==> src/rtl/mode_ctrl_pkg.sv <==
// Shared mode encodings for the mode_ctrl front end.
package mode_ctrl_pkg;

    typedef enum logic [1:0] {
        MODE_SINGLE = 2'd0,
        MODE_CARRY  = 2'd1,
        MODE_MAX    = 2'd2
    } mode_t;

endpackage

==> src/rtl/mode_ctrl_if.sv <==
// Board-side buttons and mode-selector controls of mode_ctrl.
// master: drives the raw buttons; slave: the controller itself.
interface mode_ctrl_if;
    import mode_ctrl_pkg::*;

    logic  btn_mode;
    logic  btn_learn;
    logic  carry_set;
    logic  max_set;
    logic  refresh_limits;
    logic  hold_cnt;
    mode_t mode;

    modport master (
        output btn_mode,
        output btn_learn,
        input  carry_set,
        input  max_set,
        input  refresh_limits,
        input  hold_cnt,
        input  mode
    );

    modport slave (
        input  btn_mode,
        input  btn_learn,
        output carry_set,
        output max_set,
        output refresh_limits,
        output hold_cnt,
        output mode
    );
endinterface

==> src/rtl/mode_ctrl_btn_debounce.sv <==
// Button conditioner: 2-flop synchronizer, debounce counter, stable level
// and a one-cycle pulse on the clock after the stable level rises.
module mode_ctrl_btn_debounce #(
    parameter int DEB_CYCLES = 1000
) (
    input  logic clk,
    input  logic reset,
    input  logic btn_i,
    output logic stable_o,
    output logic rise_o
);
    localparam int CW = $clog2(DEB_CYCLES + 1);
    localparam logic [CW-1:0] DEB_LAST = CW'(DEB_CYCLES - 1);

    logic          sync1_q, sync2_q;
    logic          stable_q, stable_d;
    logic          stable_dly_q;
    logic          rise_q;
    logic [CW-1:0] cnt_q, cnt_d;

    // Count clocks of disagreement; the clock that would reach DEB_CYCLES
    // flips the stable level and clears the counter so it can never wrap.
    always_comb begin
        cnt_d    = '0;
        stable_d = stable_q;
        if (sync2_q != stable_q) begin
            if (cnt_q == DEB_LAST) begin
                stable_d = ~stable_q;
            end else begin
                cnt_d = cnt_q + CW'(1);
            end
        end
    end

    // Synchronizer, debounce state and rise-pulse registers.
    always_ff @(posedge clk or posedge reset) begin
        if (reset) begin
            sync1_q      <= 1'b0;
            sync2_q      <= 1'b0;
            stable_q     <= 1'b0;
            stable_dly_q <= 1'b0;
            rise_q       <= 1'b0;
            cnt_q        <= '0;
        end else begin
            sync1_q      <= btn_i;
            sync2_q      <= sync1_q;
            stable_q     <= stable_d;
            stable_dly_q <= stable_q;
            rise_q       <= stable_q & ~stable_dly_q;
            cnt_q        <= cnt_d;
        end
    end

    assign stable_o = stable_q;
    assign rise_o   = rise_q;
endmodule

==> src/rtl/mode_ctrl.sv <==
// Mode selector front end: debounced mode button steps SINGLE->CARRY->MAX,
// learn button holds the counter and, on a long press, strobes refresh_limits.
// Optional macro MODE_CTRL_LEARN_AUTO_MAX_EN: the refresh also forces MAX.
module mode_ctrl
    import mode_ctrl_pkg::*;
#(
    parameter int DEB_CYCLES  = 1000,
    parameter int LONG_CYCLES = 50000
) (
    input  logic        clk,
    input  logic        reset,
    mode_ctrl_if.slave  bus
);
    localparam int LW = $clog2(LONG_CYCLES + 1);
    localparam logic [LW-1:0] LONG_TC   = LW'(LONG_CYCLES);
    localparam logic [LW-1:0] LONG_LAST = LW'(LONG_CYCLES - 1);

    logic          mode_rise;
    logic          mode_stable;
    logic          learn_rise;
    logic          learn_stable;
    logic          mode_evt;
    logic [LW-1:0] lp_cnt_q, lp_cnt_d;
    logic          refresh_q, refresh_d;
    logic          hold_q;
    mode_t         state_q, state_d;
    logic          carry_q, max_q;

    mode_ctrl_btn_debounce #(.DEB_CYCLES(DEB_CYCLES)) u_deb_mode (
        .clk      (clk),
        .reset    (reset),
        .btn_i    (bus.btn_mode),
        .stable_o (mode_stable),
        .rise_o   (mode_rise)
    );

    mode_ctrl_btn_debounce #(.DEB_CYCLES(DEB_CYCLES)) u_deb_learn (
        .clk      (clk),
        .reset    (reset),
        .btn_i    (bus.btn_learn),
        .stable_o (learn_stable),
        .rise_o   (learn_rise)
    );

    // Long-press counter: zero while learn is released, saturates at
    // LONG_CYCLES so each press yields a single refresh.
    always_comb begin
        lp_cnt_d  = '0;
        refresh_d = 1'b0;
        if (learn_stable) begin
            lp_cnt_d = lp_cnt_q;
            if (lp_cnt_q != LONG_TC) begin
                lp_cnt_d = lp_cnt_q + LW'(1);
            end
            refresh_d = (lp_cnt_q == LONG_LAST);
        end
    end

    // Long-press counter, refresh strobe and hold level registers.
    always_ff @(posedge clk or posedge reset) begin
        if (reset) begin
            lp_cnt_q  <= '0;
            refresh_q <= 1'b0;
            hold_q    <= 1'b0;
        end else begin
            lp_cnt_q  <= lp_cnt_d;
            refresh_q <= refresh_d;
            hold_q    <= learn_stable;
        end
    end

    // Learn has priority: a mode press is dropped while learn is active or
    // on the refresh cycle (learn may have just been released then).
    assign mode_evt = mode_rise & ~learn_stable & ~learn_rise & ~refresh_q;

    // Mode FSM next state; registered outputs follow state_d.
    always_comb begin
        state_d = state_q;
`ifdef MODE_CTRL_LEARN_AUTO_MAX_EN
        if (refresh_q) begin
            state_d = MODE_MAX;
        end else if (mode_evt) begin
`else
        if (mode_evt) begin
`endif
            case (state_q)
                MODE_SINGLE: state_d = MODE_CARRY;
                MODE_CARRY:  state_d = MODE_MAX;
                default:     state_d = MODE_SINGLE;
            endcase
        end
    end

    // Mode state and decoded selector outputs.
    always_ff @(posedge clk or posedge reset) begin
        if (reset) begin
            state_q <= MODE_SINGLE;
            carry_q <= 1'b0;
            max_q   <= 1'b0;
        end else begin
            state_q <= state_d;
            carry_q <= (state_d == MODE_CARRY);
            max_q   <= (state_d == MODE_MAX);
        end
    end

    assign bus.carry_set      = carry_q;
    assign bus.max_set        = max_q;
    assign bus.refresh_limits = refresh_q;
    assign bus.hold_cnt       = hold_q;
    assign bus.mode           = state_q;

    // The stable mode level has no consumer beyond its rise pulse.
    logic unused_ok;
    assign unused_ok = mode_stable;
endmodule

==> src/flat_wrapper.sv <==
// flat-port wrapper written by rule: the top's interface ports become plain ports
module mode_ctrl_flat import mode_ctrl_pkg::*;
#(
    parameter int DEB_CYCLES  = 1000,
    parameter int LONG_CYCLES = 50000
)
  (clk, reset, bus_btn_mode, bus_btn_learn, bus_carry_set, bus_max_set, bus_refresh_limits, bus_hold_cnt, bus_mode);
  mode_ctrl_if bus_i ();
  input  logic clk;
  input  logic reset;
  input wire logic [$bits(bus_i.btn_mode)-1:0] bus_btn_mode;
  input wire logic [$bits(bus_i.btn_learn)-1:0] bus_btn_learn;
  output wire logic [$bits(bus_i.carry_set)-1:0] bus_carry_set;
  output wire logic [$bits(bus_i.max_set)-1:0] bus_max_set;
  output wire logic [$bits(bus_i.refresh_limits)-1:0] bus_refresh_limits;
  output wire logic [$bits(bus_i.hold_cnt)-1:0] bus_hold_cnt;
  output wire logic [$bits(bus_i.mode)-1:0] bus_mode;
  assign bus_i.btn_mode = bus_btn_mode;
  assign bus_i.btn_learn = bus_btn_learn;
  assign bus_carry_set = bus_i.carry_set;
  assign bus_max_set = bus_i.max_set;
  assign bus_refresh_limits = bus_i.refresh_limits;
  assign bus_hold_cnt = bus_i.hold_cnt;
  assign bus_mode = bus_i.mode;
  mode_ctrl #(.DEB_CYCLES(DEB_CYCLES), .LONG_CYCLES(LONG_CYCLES)) u_core (.clk(clk), .reset(reset), .bus(bus_i));
endmodule
==> config.mk <==
export PLATFORM = asap7
export DESIGN_NAME = mode_ctrl_flat
export DESIGN_NICKNAME = d
export VERILOG_FILES = /design/src/rtl/mode_ctrl_pkg.sv /design/src/rtl/mode_ctrl_if.sv /design/src/rtl/mode_ctrl_btn_debounce.sv /design/src/rtl/mode_ctrl.sv /design/src/flat_wrapper.sv
export SDC_FILE = /design/constraint.sdc
export NUM_CORES = 1
export LEC_CHECK = 0
export BUFFER_PORTS_ARGS = -buffer_cell BUFx2_ASAP7_75t_R
export CAP_MARGIN = 20
export CORE_UTILIZATION = 40
export CORNER = TC
export CTS_BUF_LIST = BUFx16f_ASAP7_75t_R
export DETAILED_ROUTE_END_ITERATION = 12
export GPL_ROUTABILITY_DRIVEN = 1
export GPL_TIMING_DRIVEN = 0
export PLACE_DENSITY = 0.63
export SLEW_MARGIN = 10
export SYNTH_ARGS = -nofsm -noshare
export SYNTH_HDL_FRONTEND = slang
export SYNTH_SLANG_ARGS = --single-unit
==> constraint.sdc <==
# times in ps, capacitances in fF
create_clock -name clk -period 300 [get_ports clk]
set_input_delay 30 -clock clk [delete_from_list [all_inputs] [get_ports clk]]
set_output_delay 30 -clock clk [all_outputs]
set_load 0.5 [all_outputs]
==> flow_summary.json, run 1 <==
{
  "status": "finished clean",
  "postCtsResizedCells": 0,
  "seq_area_frac_synth_pct": 57.60,
  "power_density_mw_per_mm2": 8336,
  "viasPerCell": 5.832,
  "insertion_delay_ps": 41,
  "vias": 1977,
  "slew_headroom_pct": 67.41,
  "cts_root_buffer": "BUFx16f",
  "drt-total-wl_um": 472,
  "fin_nets": 276,
  "hold-path-cell-count": 2,
  "wl_per_cell_um": 1.392,
  "power_uw": 339.0,
  "grt_overflow": 0,
  "ir_drop_uv": 3551,
  "grt_max_degree": 30,
  "p_leak_uw": 0.02713,
  "die_y_um": 11.16,
  "async_reset_ff_share_pct": 100.0,
  "grt_usage_pct": 5.067,
  "most-common-layout-cells": "DFFASRHQNx1, TIEHIx1, INVx1",
  "place.gp.congestion": 0.5181,
  "worst_pin_slew_ps": 104.3,
  "reg2reg_from": "u_core.lp_cnt_q[0]",
  "num_antenna_cells": 0,
  "reg2regPathDepth": 5,
  "critical-path-max-stage-delay_ps": 79,
  "grt_pass1_wl_um": 820,
  "fin_crit_sh_pct": 88.93,
  "critPathMaxFanout": 10,
  "ys_ff_latch": 51,
  "hold_viol": 0,
  "path_cells": "OR4x1 > BUFx3 > OR3x1 > XOR2x2 > AND2x2",
  "rsz0062_at_grt": "no",
  "finalClockSkew_ps": 2.493,
  "hold_end": "u_core.u_deb_mode.sync1_q",
  "slowest_stage": "DFFASRHQNx1",
  "grt_pass1_vias": 1888,
  "critPathLaunchType": "register",
  "cts_made_buffers": 5,
  "cp-end-kind": "register",
  "worstReg2RegEnd": "u_core.lp_cnt_q[11]",
  "synth_area_per_cell_um2": 0.1653,
  "initial_utilization_pct": 41.28,
  "die_area_um2": 124.5,
  "dr.pass1.iters": 2,
  "ant_nets": 0,
  "portBuffers": 9,
  "path_clk_slew_ps": 12,
  "synth_cells": 203,
  "maxCapViolCount": 0,
  "tns_ps": 0,
  "drtIter0Drc": 70,
  "critical_path_required_ps": 323,
  "drive_gt1_share_pct": 23.44,
  "htreeDepth": 2,
  "min_path_type": "in2reg",
  "rows": 33,
  "ys_types": 26,
  "min_from": "bus_btn_mode",
  "yosysWarnings": 1,
  "r2r_setup_slack_ps": 33,
  "crit_arrival_ps": 290,
  "slew_viol_final": 0,
  "place.detailed.hpwl_um": 332.1,
  "die_x_um": 11.16,
  "syn_to_final_growth_pct": 21.16,
  "synth_flop_cell": "DFFASRHQNx1",
  "cts_tree": "done",
  "syn_area_um2": 33.56,
  "io_pins": 10,
  "core_area_um2": 81.31,
  "finalCriticalPeriod_ps": 266.8,
  "setup_viol": 0,
  "clock_sinks": 51,
  "drcViolationCount": 0,
  "clockBufferDepth": 2,
  "crit_type": "reg2reg",
  "fmax_mhz": 3748
}
## registers in the layout, indices dropped and copies added, names as in the netlist, 2 cells and up
signal                    cells
u_core.bus.mode               2
u_core.lp_cnt_q              16
u_core.u_deb_learn.cnt_q     10
u_core.u_deb_mode.cnt_q      10
## cells in the mapped netlist (3+ instances only)
cell / instances / area (µm²)
AND3x1: 21 / 1.837
AND2x2: 16 / 1.400
OR2x2: 5 / 0.4374
AND5x1: 5 / 0.5832
NOR2x1: 4 / 0.3499
DFFASRHQNx1: 51 / 19.33
XOR2x2: 9 / 1.443
OR5x1: 6 / 0.6998
XNOR2x2: 3 / 0.4811
OAI21x1: 11 / 1.283
OR3x1: 13 / 1.137
OA21x2: 4 / 0.4082
OR4x1: 5 / 0.5103
NAND2x1: 13 / 1.137
INVx1: 23 / 1.006
## power by group
group          internal (µW)  total (µW)  leakage (µW)  switching (µW)
clock                    120         199       0.00284            78.7
sequential               119         122       0.00740            3.03
combinational           6.76        18.3        0.0169            11.5
total                    246         339        0.0271            93.3
## metal layers
layer  wire length [µm]  part of all wire (%)  GRT usage, %
M2                  202                    43         11.37
M3                  235                    50         10.12
M4                   22                   4.7         1.396
M5                   12                   2.5         1.955
M6                    0                     0             0
M7                    0                     0             0
## repair_timing
item | CTS | global route
hold buffers | 2 | 0
setup buffers | 0 | 0
hold endpoints to repair | 2 | 0
## cell type report
| type | count | area (µm²) |
|---|---|---|
| inverter | 23 | 1.021 |
| tap | 66 | 1.925 |
| timing repair buffer | 12 | 1.123 |
| sequential | 51 | 19.33 |
| buffer | 4 | 0.3208 |
| clock buffer | 5 | 1.604 |
| multi-input combinational | 124 | 12.86 |
| clock inverter | 3 | 0.2479 |
| tie | 51 | 2.231 |
| fill | 437 | 40.65 |
## critical path: cells and delay by family, from the launching register on
kind	cells	cell delay, ps
and+or+nand+nor	3	103
DFF	1	79
xor gates and xnor gates	1	37
buffers and inverters	1	28
## cell families (layout without fill, tap and decap cells)
kind of cell    after synthesis  after routing  share of synthesized area, %
other cells                   1             51                        0.1303
xor+xnor                     13             13                         6.255
simple gates                 92             92                         25.80
buf+inv                      27             47                         3.953
compound gates               19             19                         6.255
flops                        51             51                         57.60
## metrics by stage
| stage | setup WS, ps | hold slack [ps] | util, % | cell area, µm² | cells |
|---|---|---|---|---|---|
| floorplan | 47.46 | 19.62 | - | 35.75 | 253 |
| global placement | 35.71 | 35.44 | 47.14 | 38.33 | 328 |
| detailed placement | 36.89 | 35.51 | 47.55 | 38.67 | 329 |
| CTS | 33.90 | 6.093 | 50.01 | 40.66 | 339 |
| global route | 27.54 | 5.476 | 50.01 | 40.66 | 339 |
| finish | 33.22 | 7.673 | 50.01 | 40.66 | 339 |
## how the worst max path moves through the flow
stage                                            from                           to  slack [ps]  cells after the start
final                              u_core.lp_cnt_q[0]          u_core.lp_cnt_q[11]          33                      5
after global routing      u_core.u_deb_learn.cnt_q[3]  u_core.u_deb_learn.cnt_q[7]          28                      5
after CTS                          u_core.lp_cnt_q[0]          u_core.lp_cnt_q[11]          34                      5
after detailed placement           u_core.lp_cnt_q[0]          u_core.lp_cnt_q[11]          37                      5
after global placement             u_core.lp_cnt_q[0]          u_core.lp_cnt_q[11]          36                      5
after floorplan           u_core.u_deb_learn.cnt_q[3]  u_core.u_deb_learn.cnt_q[7]          47                      5
Note: power is estimated with default switching activity, not from simulation.
==> run 2, diff against run 1 <==
--- a/config.mk
+++ b/config.mk
@@ -5,6 +5,7 @@
 export SDC_FILE = /design/constraint.sdc
 export NUM_CORES = 1
 export LEC_CHECK = 0
+export ABC_AREA = 1
 export BUFFER_PORTS_ARGS = -buffer_cell BUFx2_ASAP7_75t_R
 export CAP_MARGIN = 20
 export CORE_UTILIZATION = 40
==> flow_summary.json, run 2 <==
{
  "status": "finished clean",
  "crit_start": "u_core.lp_cnt_q[0]",
  "seq_area_frac_synth_pct": 45.21,
  "p_seq_share_pct": 35.7,
  "power_uw": 340.7,
  "drtIter0Drc": 30,
  "yosysMostFrequentCell": "NOR2x1",
  "largest-register": "u_core.lp_cnt_q",
  "p_comb_share_pct": 5.7,
  "syn_area_um2": 42.76,
  "synth_area_per_cell_um2": 0.1416,
  "crit_type": "reg2reg",
  "setup_viol": 0,
  "tns_ps": 0,
  "slew_viol_final": 0,
  "yosys.area.top_type": "DFFASRHQNx1",
  "reg2reg_from": "u_core.lp_cnt_q[0]",
  "wl_per_cell_um": 1.384,
  "vias": 2543,
  "viasPerCell": 5.676,
  "rsz0062_at_grt": "no",
  "instances_no_fill": 448,
  "grt_overflow": 0,
  "cp_common_cell": "NOR2x2",
  "p_clk_share_pct": 58.6,
  "num_antenna_cells": 0,
  "htreeDepth": 2,
  "critical_path_required_ps": 323,
  "yosysWarnings": 1,
  "placed_cells": 437,
  "slew_headroom_pct": 77.62,
  "largest_reg_flops": 16,
  "final_util_pct": 49.19,
  "finalCriticalPeriod_ps": 229.9,
  "fmax_mhz": 4349,
  "die_area_um2": 152.3,
  "cts_root_buffer": "BUFx16f",
  "rows": 37,
  "finalClockSkew_ps": 3.051,
  "worst_pin_slew_ps": 71.61,
  "final_area_um2": 50.42,
  "synth_simple_gate_area_share_pct": 34.61,
  "m2_usage_pct": 12.86,
  "critPathMaxFanout": 5,
  "fin_crit_sh_pct": 76.65,
  "maxCapViolCount": 0,
  "swShare_pct": 28.38,
  "cp-end-kind": "register",
  "synthAdderAreaFrac_pct": 0,
  "path_cells": "NOR2x2 > NAND2x1 > NOR2x2 > AO21x1 > NOR2x1",
  "initial_utilization_pct": 41.72,
  "grtUsagem3_pct": 11.34,
  "switchingPower_uw": 96.72,
  "path_clk_slew_ps": 12,
  "synth.area.top_cells": "DFFASRHQNx1, NOR2x1, NAND2x1",
  "min_path_type": "in2reg",
  "insertion_delay_ps": 42,
  "most-common-layout-cells": "NOR2x1, DFFASRHQNx1, TIEHIx1",
  "ys_ff_latch": 51,
  "fin_nets": 377,
  "ir_drop_uv": 2957,
  "syn_to_final_growth_pct": 17.90,
  "synth_comb_area_leader": "simple AND/OR/NAND/NOR gates",
  "synth_commonest_cells": "NOR2x1, DFFASRHQNx1, INVx1, NAND2x1, OAI21x1",
  "io_pins": 10,
  "core_area_um2": 102.5,
  "grt_pass1_wl_um": 1100,
  "grt.m4_usage_pct": 1.428,
  "ant_nets": 0,
  "synth_xor_area_share_pct": 3.409,
  "drive_gt1_share_pct": 15.24,
  "cts_made_buffers": 5,
  "p_leak_uw": 0.03317,
  "critical-path-max-stage-delay_ps": 80,
  "synth_compound_area_share_pct": 9.990,
  "nFillCells": 540,
  "power_density_mw_per_mm2": 6758,
  "grt_pass1_vias": 2479,
  "die_x_um": 12.34,
  "drt-total-wl_um": 620,
  "clock_sinks": 51,
  "drcViolationCount": 0,
  "clockBufferDepth": 2,
  "synth_cells": 302,
  "portBuffers": 9,
  "p_int_uw": 244.0,
  "place.gp.congestion": 0.5260,
  "seqCellArea_um2": 19.33,
  "grt_usage_pct": 5.497,
  "grt_max_degree": 25,
  "async_reset_ff_share_pct": 100.0,
  "hold_viol": 0,
  "dr.pass1.iters": 3,
  "ys_types": 27,
  "layout_commonest_cell": "NOR2x1",
  "crit_arrival_ps": 253,
  "min_from": "bus_btn_learn",
  "cts_tree": "done",
  "place.detailed.hpwl_um": 480.5,
  "critPathLaunchType": "register",
  "synth_flop_cell": "DFFASRHQNx1",
  "dpl_cell_area_um2": 48.36,
  "grt.busiest_layer": "M2",
  "die_y_um": 12.34,
  "slowest_stage": "DFFASRHQNx1",
  "largestRegisters": "u_core.lp_cnt_q: 16 flops, u_core.u_deb_learn.cnt_q: 10 flops, u_core.u_deb_mode.cnt_q: 10 flops",
  "synth_top_area_share_pct": 45.21,
  "multi_input_area_um2": 20.53
}
run 2: cell types whose count changed after synthesis, moves of 8 or more:
cell | previous run | this run
NOR2x1 | 4 | 56
INVx1 | 23 | 46
NAND2x1 | 13 | 33
AOI21x1 | 1 | 14
NAND3x1 | 1 | 13
AND3x1 | 21 | 13
run 2: worst max-delay path: cells and delay by family (launching register included):
kind	cells	cell delay [ps]
compound gates	1	28
flops	1	80
simple gates	4	102
run 2: cells by family (layout without fill, tap and decap cells):
logic type	count (synthesis)	after routing
DFF	51	51
xor gates and xnor gates	9	9
other	1	51
and+or+nand+nor	148	148
AOI/OAI and AO/OA	39	39
buffers and inverters	54	76
run 2: stage by stage:
step,setup slack (ps),hold slack (ps)
2_1_floorplan,87.47,19.62
3_3_place_gp,73.40,35.40
3_5_place_dp,72.19,35.48
4_1_cts,69.81,6.240
5_1_grt,61.67,5.000
6_report,70.06,6.540
run 2: metal layers:
metal,wire [µm],share of wire (%)
M2,265,43
M7,0,0
M3,317,51
M5,9,1.5
M4,28,4.5
M6,0,0
run 2: timing repair:
| item | 4_1_cts | 5_1_grt |
|---|---|---|
| gates resized for setup | 0 | 0 |
| hold buffers | 3 | 0 |
| setup buffers | 0 | 0 |
| hold endpoints to repair | 12 | 0 |
run 2: worst paths after layout:
kind,cells after the start,endpoint,slack [ps]
worst max-delay path,5,u_core.lp_cnt_q[14],70
worst min-delay path,2,u_core.u_deb_learn.sync1_q,7
worst max register to register,5,u_core.lp_cnt_q[14],70
max in group asynchronous,5,u_core.u_deb_mode.rise_o,204
min in group asynchronous,3,u_core.u_deb_learn.cnt_q[6],15
worst min register to register,1,u_core.u_deb_learn.sync2_q,47
run 2: power groups by stage:
| stage | registers [µW] | clock network (µW) | logic (µW) |
|---|---|---|---|
| finish | 122 | 200 | 19.5 |
| global route | 122 | 208 | 21.1 |
| CTS | 122 | 203 | 19.6 |
| detailed placement | 124 | 0 | 18.9 |
| global placement | 124 | 0 | 16.3 |
| floorplan | 124 | 0 | 14.3 |
run 2: final cells by class:
| type | count | share of cell area (%) |
|---|---|---|
| inverter | 49 | 4.540 |
| clock inverter | 3 | 0.4627 |
| tap | 74 | 4.280 |
| buffer | 5 | 1.157 |
| tie | 51 | 4.425 |
| multi-input combinational | 196 | 40.72 |
| sequential | 51 | 38.35 |
| timing repair buffer | 14 | 2.892 |
| clock buffer | 5 | 3.181 |
